**config.mk**
```make
export PLATFORM = asap7
export DESIGN_NAME = adder_arbiter_rr
export DESIGN_NICKNAME = d
export VERILOG_FILES = /design/src/rtl/adder_arbiter_rr.sv
export SDC_FILE = /design/constraint.sdc
export NUM_CORES = 1
export LEC_CHECK = 0
export BUFFER_PORTS_ARGS = -buffer_cell BUFx2_ASAP7_75t_R
export CORE_MARGIN = 2
export CORE_UTILIZATION = 55
export CORNER = TC
export CTS_BUF_LIST = BUFx4_ASAP7_75t_R
export DETAILED_ROUTE_END_ITERATION = 6
export PLACE_DENSITY_LB_ADDON = 0.05
export SLEW_MARGIN = 20
export SYNTH_ARGS = -nofsm -noshare
export SYNTH_HDL_FRONTEND = slang
export SYNTH_HIERARCHICAL = 1
export SYNTH_MINIMUM_KEEP_SIZE = 0
export SYNTH_SLANG_ARGS = --single-unit
export TNS_END_PERCENT = 20
```
**constraint.sdc**
```tcl
# times in ps, capacitances in fF
create_clock -name clk -period 390 [get_ports clk]
set_input_delay 19.5 -clock clk [delete_from_list [all_inputs] [get_ports clk]]
set_output_delay 19.5 -clock clk [all_outputs]
set_load 5 [all_outputs]
```
**src/rtl/adder_arbiter_rr.sv**
```systemverilog
// Two-requester round-robin front end sharing one 4-bit adder.
// Operands are captured on accept, held CALC_CYCLES cycles on the adder, then the sum is registered.
module adder4 (
    input  logic [3:0] a,
    input  logic [3:0] b,
    output logic [4:0] s
);
    assign s = {1'b0, a} + {1'b0, b};
endmodule

module adder_arbiter_rr #(
    parameter int unsigned CALC_CYCLES = 1
) (
    input  logic       clk,
    input  logic       rst,
    input  logic       req0,
    input  logic [3:0] a0,
    input  logic [3:0] b0,
    input  logic       req1,
    input  logic [3:0] a1,
    input  logic [3:0] b1,
    output logic       gnt0,
    output logic       gnt1,
    output logic       done0,
    output logic       done1,
    output logic [4:0] s,
    output logic       busy
);
    typedef enum logic [1:0] {
        IDLE = 2'b00,
        CALC = 2'b01,
        RESP = 2'b10
    } state_t;

    localparam logic [3:0] CNT_INIT = 4'(CALC_CYCLES - 1);

    state_t     state_r, state_s;
    logic [3:0] opa_r, opa_s, opb_r, opb_s;
    logic [3:0] cnt_r, cnt_s;
    logic       last_r, last_s;
    logic       owner_r, owner_s;
    logic       win_s;
    logic       gnt0_r, gnt0_s, gnt1_r, gnt1_s;
    logic       done0_r, done0_s, done1_r, done1_s;
    logic       busy_r, busy_s;
    logic [4:0] s_r, s_s;
    logic [4:0] sum_s;

    adder4 u_adder (
        .a (opa_r),
        .b (opb_r),
        .s (sum_s)
    );

    // Next-state and next-output decode; last_r names the requester that must yield on a tie.
    always_comb begin
        state_s = state_r;
        opa_s   = opa_r;
        opb_s   = opb_r;
        cnt_s   = cnt_r;
        last_s  = last_r;
        owner_s = owner_r;
        win_s   = 1'b0;
        gnt0_s  = gnt0_r;
        gnt1_s  = gnt1_r;
        done0_s = 1'b0;
        done1_s = 1'b0;
        busy_s  = busy_r;
        s_s     = s_r;
        case (state_r)
            IDLE: begin
                if (req0 || req1) begin
                    if (req0 && req1) begin
                        win_s = ~last_r;
                    end else begin
                        win_s = req1;
                    end
                    owner_s = win_s;
                    last_s  = win_s;
                    opa_s   = win_s ? a1 : a0;
                    opb_s   = win_s ? b1 : b0;
                    cnt_s   = CNT_INIT;
                    gnt0_s  = ~win_s;
                    gnt1_s  = win_s;
                    busy_s  = 1'b1;
                    state_s = CALC;
                end else begin
                    state_s = IDLE;
                end
            end
            CALC: begin
                if (cnt_r == 4'd0) begin
                    s_s     = sum_s;
                    done0_s = ~owner_r;
                    done1_s = owner_r;
                    state_s = RESP;
                end else begin
                    cnt_s = cnt_r - 4'd1;
                end
            end
            RESP: begin
                gnt0_s  = 1'b0;
                gnt1_s  = 1'b0;
                busy_s  = 1'b0;
                state_s = IDLE;
            end
            default: begin
                gnt0_s  = 1'b0;
                gnt1_s  = 1'b0;
                busy_s  = 1'b0;
                state_s = IDLE;
            end
        endcase
    end

    // State and output registers; reset abandons any transaction in flight.
    always_ff @(posedge clk or posedge rst) begin
        if (rst) begin
            state_r <= IDLE;
            opa_r   <= 4'd0;
            opb_r   <= 4'd0;
            cnt_r   <= 4'd0;
            last_r  <= 1'b1;
            owner_r <= 1'b0;
            gnt0_r  <= 1'b0;
            gnt1_r  <= 1'b0;
            done0_r <= 1'b0;
            done1_r <= 1'b0;
            busy_r  <= 1'b0;
            s_r     <= 5'd0;
        end else begin
            state_r <= state_s;
            opa_r   <= opa_s;
            opb_r   <= opb_s;
            cnt_r   <= cnt_s;
            last_r  <= last_s;
            owner_r <= owner_s;
            gnt0_r  <= gnt0_s;
            gnt1_r  <= gnt1_s;
            done0_r <= done0_s;
            done1_r <= done1_s;
            busy_r  <= busy_s;
            s_r     <= s_s;
        end
    end

    assign gnt0  = gnt0_r;
    assign gnt1  = gnt1_r;
    assign done0 = done0_r;
    assign done1 = done1_r;
    assign busy  = busy_r;
    assign s     = s_r;
endmodule

```
---- After elaboration in Yosys (flattened, before gate mapping) ----
Cells that the tools add are included.
storage, ports and cells
  bits in read-only memories .............. 0
  latch bits .............................. 0
  bits in writable memories ............... 0
  memories kept ........................... 0
  logic and storage cells ................. 52
  register bits ........................... 26
operators by class
  muxes and demuxes ....................... 21
  bitwise operators ....................... 4
  div/mod/pow operators ................... 0
  eq/ne operators ......................... 4
  magnitude comparators ................... 0
  reduce and logical (&&, ||, !) cells .... 9
  $mul .................................... 0
  $add $sub $neg .......................... 2
  shifts and indexed selects .............. 0
operators with widths
  cell                                                                 count
  4-bit 2-to-1 mux                                                     4
  1-bit 2-to-1 mux                                                     11
  4-bit case mux with 2 select lines                                   1
  2-bit != test (second input constant)                                3
  1-bit case mux with 2 select lines                                   3
  2-bit AND reduction                                                  3
  4-bit by 4-bit adder with 5-bit output                               1
  4-bit logical NOT                                                    1
  1-bit NOT                                                            4
  2-bit case mux with 2 select lines                                   1
  4-bit by 1-bit subtractor with 4-bit output (second input constant)  1
  3-bit AND reduction                                                  1
  2-bit by 1-bit == test with 1-bit output (second input constant)     1
  2-bit logical NOT                                                    1
  2-bit 2-to-1 mux                                                     1
  2-bit nonzero test                                                   1
  1-bit logical AND                                                    1
  1-bit logical OR                                                     1

---- Longest topological paths before layout ----
Gate-level depths: netlist (run 1).
  word-level depth ........................ 7
  gate-level depth with buffers ........... 8
  gate-level depth less buffers ........... 8

---- Cells and area by module ----
Netlist (run 1), hierarchy kept.
modules (own cells, without submodules)
  module            sequential area each (um^2)  times used  area an instance (um^2)  cells each
  adder_arbiter_rr  9.856                        1           18.764                   127
  adder4            0.000                        1           2.143                    16

---- Least setup slack after synthesis (run 1) ----
No wires, ideal clock.
  kind .................................... reg2reg
  start ................................... reg opb_r[0]
  end ..................................... reg s_r[4] (netlist: s[4])
  setup slack ............................. 153.1 ps
  cell stages (with the launch flop) ...... 9
  path buffers ............................ 0
  arrival time ............................ 217.9 ps
  setup time .............................. 19.0 ps
  cell sequence ........................... DFFASRHQNx1 -> INVx1 -> AND2x2 -> FAx1 -> INVx1 -> AO21x1 -> MAJx2 -> OR2x2 -> OA21x2
between the ends
  cells in the longest elaborated chain, start to end .. 1
ends and longest elaborated chain
  item                                    RTL line  source
  start: declaration                      38        logic [3:0] opa_r, opa_s, opb_r, opb_s;
  start signal: assignment                134       opb_r <= opb_s;
  4-bit by 4-bit adder with 5-bit output  8         assign s = {1'b0, a} + {1'b0, b};
  via sum_s[4]                            47        logic [4:0] sum_s;
  end signal: assignment                  143       s_r <= s_s;
  end: declaration                        46        logic [4:0] s_r, s_s;
The timed path passes the listed nets, and every way through them passes these cells.
A chain may end at the register's enable or synchronous reset.

---- Worst setup path after layout (run 1) ----
  start ................................... reg state_r[0]
  end ..................................... reg cnt_r[1]
between the ends
  cells in the longest elaborated chain, start to end .. 3
ends and longest elaborated chain
  item                                                                           RTL line  source
  start: declaration                                                             37        state_t state_r, state_s;
  start signal: assignment                                                       132       state_r <= state_s;
  2-bit by 1-bit == test with 1-bit output or 2-bit logical NOT (tied branches)  70        case (state_r)
  2-bit != test (no source line) or 2-bit nonzero test (tied branches)           -
  3-bit AND reduction (no source line)                                           -
  end signal: assignment                                                         135       cnt_r <= cnt_s;
  end: declaration                                                               39        logic [3:0] cnt_r, cnt_s;
Several ways; a longest one is shown, not always the timed one.

==> impl_metrics.json, run 1 <==
{
  "p_per_area_mw_per_mm2": 17200,
  "final_cell_mix": "BUFx2, INVx1, DFFASRHQNx1, TIEHIx1, AND2x2",
  "grt_pass1_wl_um": 623,
  "crit_type": "flop to flop",
  "synth_area_per_cell_um2": 0.146,
  "clockRootBuffer": "BUFx4",
  "gp_congestion": 0.513,
  "drc": 0,
  "maxCapViolations": 0,
  "clk_pin_slew_ps": 27,
  "drt-initial-drc-count": 23,
  "setup_viol_count_final": 0,
  "clk_latency_ps": 55,
  "final_common_cell": "BUFx2",
  "drive_gt1_share_pct": 42.3,
  "cts_tree": "built",
  "first_pass_iters": 2,
  "cts_setup_buffers": 0,
  "synth_warnings": 33,
  "skew_ps": 3.27,
  "n_antenna_cell": 0,
  "die_h_um": 10.2,
  "netlist-cell-type-count": 33,
  "cp_max_fo": 12,
  "area_delta_synth_final_pct": 20.9,
  "cts.sinks": 26,
  "nNetsFinal": 218,
  "grt_pass1_vias": 1369,
  "io_buffers": 29,
  "wl_per_cell_um": 1.55,
  "required_ps": 428,
  "ys_seq_area_share_pct": 47.1,
  "p_leak_nw": 15.8,
  "pin_count": 30,
  "grt_use_total_pct": 4.65,
  "antenna_left": 0,
  "die_area_um2": 103,
  "post-route-period-util_pct": 65.1,
  "fillCellCount": 192,
  "h-tree-depth": 1,
  "via_per_inst": 5.83,
  "grt_max_degree": 27,
  "drt-total-wl_um": 371,
  "finalSetupTns_ps": 0,
  "start_util_pct": 57.7,
  "maxSlewViolCount": 0,
  "vias": 1400,
  "clock.fmax_mhz": 3940,
  "hold_viol": 0,
  "slew_headroom_pct": 31.8,
  "hold_ws_ps": 4.61,
  "coreArea_um2": 36.2,
  "rows": 22,
  "period_minus_slack_ps": 254,
  "critPathLaunchType": "flop",
  "syn-instance-count": 143,
  "status": "complete, no violations",
  "fin_total_pwr_w": 0.000434,
  "worstMarginPinSlew_ps": 218,
  "cp-end-kind": "flop",
  "hpwl_um": 304,
  "rsz0062_at_grt": "false",
  "ir_drop_v": 0.00514,
  "cts_made_buffers": 3,
  "die_w_um": 10.2,
  "ys_ff_latch": 26,
  "syn_area_um2": 20.9,
  "overflow": 0,
  "cts_max_path_buffers": 2,
  "hp-class": "input port to flop",
  "arrival_ps": 292
}
## path summary, 6_finish.rpt
check,from,to,slack (ps),cells past startpoint
hold reg to reg,owner_r$_DFFE_PP0P_,owner_r$_DFFE_PP0P_,60,1
min in group asynchronous,rst,cnt_r[2]$_DFFE_PP0P_,17,2
hold / removal,b0[2],opb_r[2]$_DFFE_PP0P_,5,3
max in group asynchronous,rst,last_r$_DFFE_PP1P_,287,2
setup / recovery,state_r[0]$_DFFE_PP0P_,cnt_r[1]$_DFFE_PP0P_,136,4
setup reg to reg,state_r[0]$_DFFE_PP0P_,cnt_r[1]$_DFFE_PP0P_,136,4
## flip-flops by register name, summed over array words and instances, names as in the netlist
signal	count
done0	1
opb_r	4
busy	1
done1	1
opa_r	4
cnt_r	4
gnt1	1
s	5
last_r	1
gnt0	1
owner_r	1
state_r	2
## synth_stat cells (all sizes together)
| cell | instances | area, µm² |
|---|---|---|
| OR5 | 1 | 0.117 |
| DFFASRHQN | 26 | 9.86 |
| OA21 | 10 | 1.02 |
| XNOR2 | 4 | 0.656 |
| OA22 | 8 | 1.17 |
| OA211 | 2 | 0.233 |
| OR4 | 1 | 0.102 |
| MAJ | 1 | 0.131 |
| OR3 | 1 | 0.0875 |
| FA | 1 | 0.204 |
| NOR2 | 1 | 0.0875 |
| AO21 | 12 | 1.06 |
| NAND2 | 6 | 0.583 |
| XOR2 | 1 | 0.160 |
| AND2 | 12 | 1.05 |
| AND4 | 2 | 0.204 |
| AND3 | 1 | 0.0875 |
| OR2 | 6 | 0.525 |
| INV | 28 | 1.28 |
| OAI21 | 5 | 0.583 |
| BUF | 6 | 0.554 |
| AO31 | 2 | 0.467 |
| OAI22 | 2 | 0.292 |
| AO32 | 1 | 0.117 |
| AOI21 | 2 | 0.233 |
| TIEHI | 1 | 0.0437 |
## worst max-delay path, cell delays in order, from the launching register on
cell and delay [ps]:
DFFASRHQNx1 88, OA211x2 74, AO21x2 39, OA21x2 21
OAI22x1 13
## layer usage
| layer | wire, µm | up-vias | GRT usage [%] |
|---|---|---|---|
| M2 | 138 | 754 | 9.99 |
| M1 | - | 541 | - |
| M7 | 0 | - | 0 |
| M6 | 0 | 0 | 0 |
| M4 | 32 | 23 | 1.56 |
| M3 | 173 | 82 | 9.00 |
| M5 | 27 | 0 | 2.22 |
## cells by family (layout without fill, tap and decap cells)
kind of cell	after synthesis	after routing	share of synthesized area, %
compound gates	44	44	24.8
fa+ha+maj	2	2	1.60
buf+inv	34	62	8.79
xor+xnor	5	5	3.91
other cells	1	26	0.209
simple gates	31	31	13.6
flops	26	26	47.1
## power by group
group           total, W  internal (W)  switching, W
clock network  0.0000380     0.0000147     0.0000233
registers       0.000140      0.000121     0.0000188
logic           0.000256      0.000127      0.000129
total           0.000434      0.000263      0.000171
## per-stage QoR
stage / utilization (%) / cell area (µm²) / worst slack [ps] / instances
2_1_floorplan: - / 22.0 / 153 / 168
3_3_place_gp: 68.5 / 24.8 / 139 / 235
3_5_place_dp: 68.5 / 24.8 / 135 / 235
4_1_cts: 69.8 / 25.3 / 137 / 240
5_1_grt: 69.8 / 25.3 / 130 / 240
6_report: 69.8 / 25.3 / 136 / 240
## timing repair
| item | 4_1_cts | 5_1_grt |
|---|---|---|
| endpoints found under the hold margin | 1 | 0 |
| resized for setup | 0 | 0 |
| hold buffers | 1 | 0 |
## cell type report
type                    instances  area (µm²)  share of cell area [%]
repair buffers                 30        2.19                    8.65
inverters                      28        1.28                    5.07
multi-input cells              82        9.17                    36.3
clock inverters                 1      0.0583                   0.231
well taps                      44        1.28                    5.07
flip-flops and latches         26        9.86                    39.0
clock buffers                   3       0.306                    1.21
tie cells                      26        1.14                    4.50
(Power assumes the default switching activity.)
==> inputs of run 2 (changes only) <==
clock period = 260 ps   (was 390 ps; I/O delays follow)
==> run 2 against run 1 <==
Hold slack got worse by 2.7 ps; via count is 8.6% higher; final area increased by 6.7%; routed wire length increased by 12%; combinational power increased by 64%; clock-buffer cell count is the same; die area unchanged; clock power is 43% higher; critical path depth rose by 1; first-iteration DRC count grew 26%; core utilization grew 4.7 points; non-clock buffer count increased by 23; critical endpoint is now opb_r[3]$_DFFE_PP0P_; largest cell class unchanged.
==> impl_metrics.json, run 2 (synthesized netlist as in run 1, its figures left out) <==
{
  "status": "complete, no violations",
  "slew_headroom_pct": 73.1,
  "gp_congestion": 0.552,
  "grt_pass1_wl_um": 670,
  "arrival_ps": 288,
  "vias": 1521,
  "final_cell_mix": "BUFx2, INVx1, DFFASRHQNx1, TIEHIx1, AND2x2",
  "hpwl_um": 328,
  "place_area_um2": 25.4,
  "ir_drop_v": 0.00767,
  "cts.sinks": 26,
  "drc": 0,
  "final_area_um2": 27.0,
  "maxSlewViolCount": 0,
  "first_pass_iters": 4,
  "start_util_pct": 57.7,
  "clockRootBuffer": "BUFx4",
  "cts_tree": "built",
  "final_common_cell": "BUFx2",
  "critPathMaxStageDelay_ps": 89,
  "crit_buf_inv": 1,
  "maxCapViolations": 0,
  "hold_ws_ps": 1.93,
  "period_minus_slack_ps": 249,
  "seq_area_um2": 9.86,
  "area_delta_synth_final_pct": 29.1,
  "setup_viol_count_final": 0,
  "finalSetupTns_ps": 0,
  "overflow": 0,
  "p_leak_nw": 17.6,
  "cp_max_fo": 10,
  "drt-initial-drc-count": 29,
  "rsz0062_at_grt": "false",
  "multi_input_area_um2": 9.17,
  "cts_max_path_buffers": 2,
  "p_per_area_mw_per_mm2": 25300,
  "die_h_um": 10.2,
  "die_w_um": 10.2,
  "cts_setup_buffers": 0,
  "dr_wl_m3_um": 206,
  "cp-end-kind": "flop",
  "grt_pass1_vias": 1471,
  "nNetsFinal": 241,
  "grt_use_total_pct": 5.11,
  "wl_m4_um": 42,
  "crit_type": "flop to flop",
  "path_cells": "OA21x2 -> NAND2x1 -> AO21x1 -> OA22x2 -> BUFx2",
  "largest_register_ffs": 5,
  "clk_latency_ps": 54,
  "h-tree-depth": 1,
  "hold_viol": 0,
  "fin_total_pwr_w": 0.000683,
  "worstMarginPinSlew_ps": 86.1,
  "clk_pin_slew_ps": 26,
  "antenna_left": 0,
  "clock.fmax_mhz": 4020,
  "drive_gt1_share_pct": 48.2,
  "pin_count": 30,
  "io_buffers": 29,
  "hp-class": "input port to flop",
  "required_ps": 299,
  "critPathLaunchType": "flop",
  "cts_made_buffers": 3,
  "coreArea_um2": 36.2,
  "via_per_inst": 5.81,
  "skew_ps": 3.08,
  "wl_m2_um": 137,
  "grt_max_degree": 19,
  "wl_per_cell_um": 1.58,
  "fillCellCount": 204,
  "n_antenna_cell": 0,
  "rows": 22,
  "post-route-period-util_pct": 95.6,
  "die_area_um2": 103,
  "path_delay_family": "flip-flops",
  "cpMaxStageDelayCell": "DFFASRHQNx1",
  "drt-total-wl_um": 414
}
==> run 2: cell count changes in the layout (fill, tap and decap cells not counted) <==
cell	previous run	this run
BUFx2	30	47
BUFx3	0	6
INVx2	2	1
==> run 2: final timing paths <==
kind	from	endpoint	slack (ps)	cells past startpoint
min in group asynchronous	rst	opb_r[0]$_DFFE_PP0P_	7	4
hold reg to reg	owner_r$_DFFE_PP0P_	owner_r$_DFFE_PP0P_	61	1
hold / removal	b1[1]	opb_r[1]$_DFFE_PP0P_	2	3
max in group asynchronous	rst	opa_r[1]$_DFFE_PP0P_	178	5
setup / recovery	state_r[0]$_DFFE_PP0P_	opb_r[3]$_DFFE_PP0P_	11	5
setup reg to reg	state_r[0]$_DFFE_PP0P_	opb_r[3]$_DFFE_PP0P_	11	5
==> run 2: layout make-up <==
type / instances / share of cell area, %
clock buffers: 3 / 1.13
inverters: 28 / 4.75
multi-input cells: 82 / 34.0
flip-flops and latches: 26 / 36.5
well taps: 44 / 4.75
tie cells: 26 / 4.21
repair buffers: 53 / 14.6
==> run 2: where the power goes <==
group,internal [W],switching [W]
clock,0.0000212,0.0000333
sequential,0.000182,0.0000264
combinational,0.000215,0.000205
==> run 2: worst register-to-register path: cells and delay by family (launching register included) <==
| kind | cells | stage delay, ps |
|---|---|---|
| compound gates | 3 | 86 |
| buf+inv | 1 | 17 |
| flops | 1 | 89 |
| simple gates | 1 | 43 |
==> run 2: repair_timing <==
item                      CTS  global route
resized for setup           0             0
hold buffers               14             4
hold endpoints to repair   16             3
==> run 2: metal layers <==
layer | GRT usage (%) | part of all wire, %
M2 | 9.72 | 33
M3 | 10.7 | 50
M4 | 1.76 | 10
M5 | 2.80 | 6.8
M6 | 0 | 0
M7 | 0 | 0
==> run 2: stage by stage <==
| stage | utilization, % | worst slack [ps] | std cells |
|---|---|---|---|
| 2_1_floorplan | - | 23.1 | 168 |
| 4_1_cts | 73.7 | 14.9 | 258 |
| 5_1_grt | 74.5 | 5.72 | 262 |
| 6_report | 74.5 | 11.3 | 262 |
| 3_3_place_gp | 70.0 | 29.4 | 241 |
| 3_5_place_dp | 70.0 | 28.2 | 241 |
==> inputs of run 3 (changes only) <==
RECOVER_POWER = 100   (was unset)
==> run 3 against run 2 <==
Hold slack better by 0.066 ps; worst setup slack worse by 0.16 ps; maximum frequency about the same; combinational power about the same; routed wire length unchanged; die area unchanged; final area down 0.16%.
==> impl_metrics.json, run 3 (synthesized netlist as in run 1, its figures left out) <==
{
  "via_per_inst": 5.84,
  "top_usage_layer": "M3",
  "area_delta_synth_final_pct": 28.9,
  "cts_setup_buffers": 0,
  "required_ps": 299,
  "gp_congestion": 0.552,
  "largest_register_ffs": 5,
  "io_buffers": 29,
  "maxCapViolations": 0,
  "h-tree-depth": 1,
  "clockRootBuffer": "BUFx4",
  "drt-initial-drc-count": 29,
  "n_antenna_cell": 0,
  "hold_ws_ps": 2.00,
  "ir_drop_v": 0.00766,
  "arrival_ps": 288,
  "hp-class": "input port to flop",
  "drt-total-wl_um": 414,
  "cp-end-kind": "flop",
  "cts_hold_buf": 14,
  "start_util_pct": 57.7,
  "cts_resized": 0,
  "vias": 1529,
  "drc": 0,
  "first_pass_iters": 4,
  "clk_latency_ps": 54,
  "fin_ws_ps": 11.2,
  "maxSlewViolCount": 0,
  "grt_max_degree": 19,
  "worstMarginPinSlew_ps": 86.3,
  "clock.fmax_mhz": 4020,
  "cts_tree": "built",
  "hold_viol": 0,
  "grt_use_m3_pct": 10.7,
  "cp_max_fo": 10,
  "cts_made_buffers": 3,
  "die_h_um": 10.2,
  "post-route-period-util_pct": 95.7,
  "period_minus_slack_ps": 249,
  "clk_pin_slew_ps": 26,
  "rsz0062_at_grt": "false",
  "cts_max_path_buffers": 2,
  "critPathLaunchType": "flop",
  "m4_usage_pct": 1.76,
  "final_cell_mix": "BUFx2, INVx1, DFFASRHQNx1, TIEHIx1",
  "wl_per_cell_um": 1.58,
  "finalSetupTns_ps": 0,
  "final_common_cell": "BUFx2",
  "skew_ps": 3.09,
  "final_util_pct": 74.3,
  "coreArea_um2": 36.2,
  "grt_pass1_vias": 1471,
  "m2_usage_pct": 9.72,
  "die_area_um2": 103,
  "antenna_left": 0,
  "nNetsFinal": 241,
  "hpwl_um": 328,
  "cts.sinks": 26,
  "slew_headroom_pct": 73.0,
  "dp_slack_ps": 28.2,
  "setup_viol_count_final": 0,
  "grt_pass1_wl_um": 670,
  "status": "complete, no violations",
  "crit_type": "flop to flop",
  "p_leak_nw": 17.6,
  "drive_gt1_share_pct": 47.7,
  "overflow": 0,
  "grt_use_total_pct": 5.11,
  "rows": 22,
  "die_w_um": 10.2,
  "p_per_area_mw_per_mm2": 25300,
  "pin_count": 30,
  "fillCellCount": 204
}
[run 3: cell types whose count changed in the layout (fill, tap and decap cells not counted)]
cell,before,now
AO21x1,11,12
BUFx2,47,49
AO21x2,1,0
BUFx3,6,4
[run 3: through the flow]
| step | total power (W) | instance area [µm²] | std cells |
|---|---|---|---|
| 6_report | 0.000681 | 26.9 | 262 |
| 5_1_grt | 0.000707 | 26.9 | 262 |
| 4_1_cts | 0.000682 | 26.7 | 258 |
| 3_5_place_dp | 0.000615 | 25.4 | 241 |
| 3_3_place_gp | 0.000607 | 25.4 | 241 |
| 2_1_floorplan | 0.000557 | 22.0 | 168 |
[run 3: final timing paths]
kind / cells after the start / start / slack [ps] / to
max reg2reg: 5 / state_r[0]$_DFFE_PP0P_ / 11 / opb_r[3]$_DFFE_PP0P_
min reg2reg: 1 / owner_r$_DFFE_PP0P_ / 61 / owner_r$_DFFE_PP0P_
min: 3 / b1[1] / 2 / opb_r[1]$_DFFE_PP0P_
max in group asynchronous: 5 / rst / 167 / opa_r[1]$_DFFE_PP0P_
min in group asynchronous: 4 / rst / 6 / opb_r[0]$_DFFE_PP0P_
max: 5 / state_r[0]$_DFFE_PP0P_ / 11 / opb_r[3]$_DFFE_PP0P_
[run 3: routing by layer]
layer  routed length, µm  share of wire [%]
M5                    28                6.8
M4                    42                 10
M3                   206                 50
M2                   137                 33
M6                     0                  0
M7                     0                  0
[run 3: area by class of cell]
class,count,area (µm²),area share [%]
Timing Repair Buffer,53,3.92,14.6
Inverter,28,1.28,4.76
Clock buffer,3,0.306,1.14
Tie cell,26,1.14,4.22
Tap cell,44,1.28,4.76
Multi-Input combinational cell,82,9.16,34.0
Sequential cell,26,9.86,36.6
[run 3: report_power, final]
part | switching (W) | internal (W) | leakage, nW
Clock | 0.0000333 | 0.0000212 | 0.358
Combinational | 0.000205 | 0.000213 | 12.7
Sequential | 0.0000264 | 0.000182 | 4.49
Total | 0.000264 | 0.000416 | 17.6
[run 3: worst max-delay path: stages, from the launching register on]
cell and delay (ps):
DFFASRHQNx1 89, OA21x2 34, NAND2x1 43, AO21x1 29, OA22x2 21, BUFx2 17
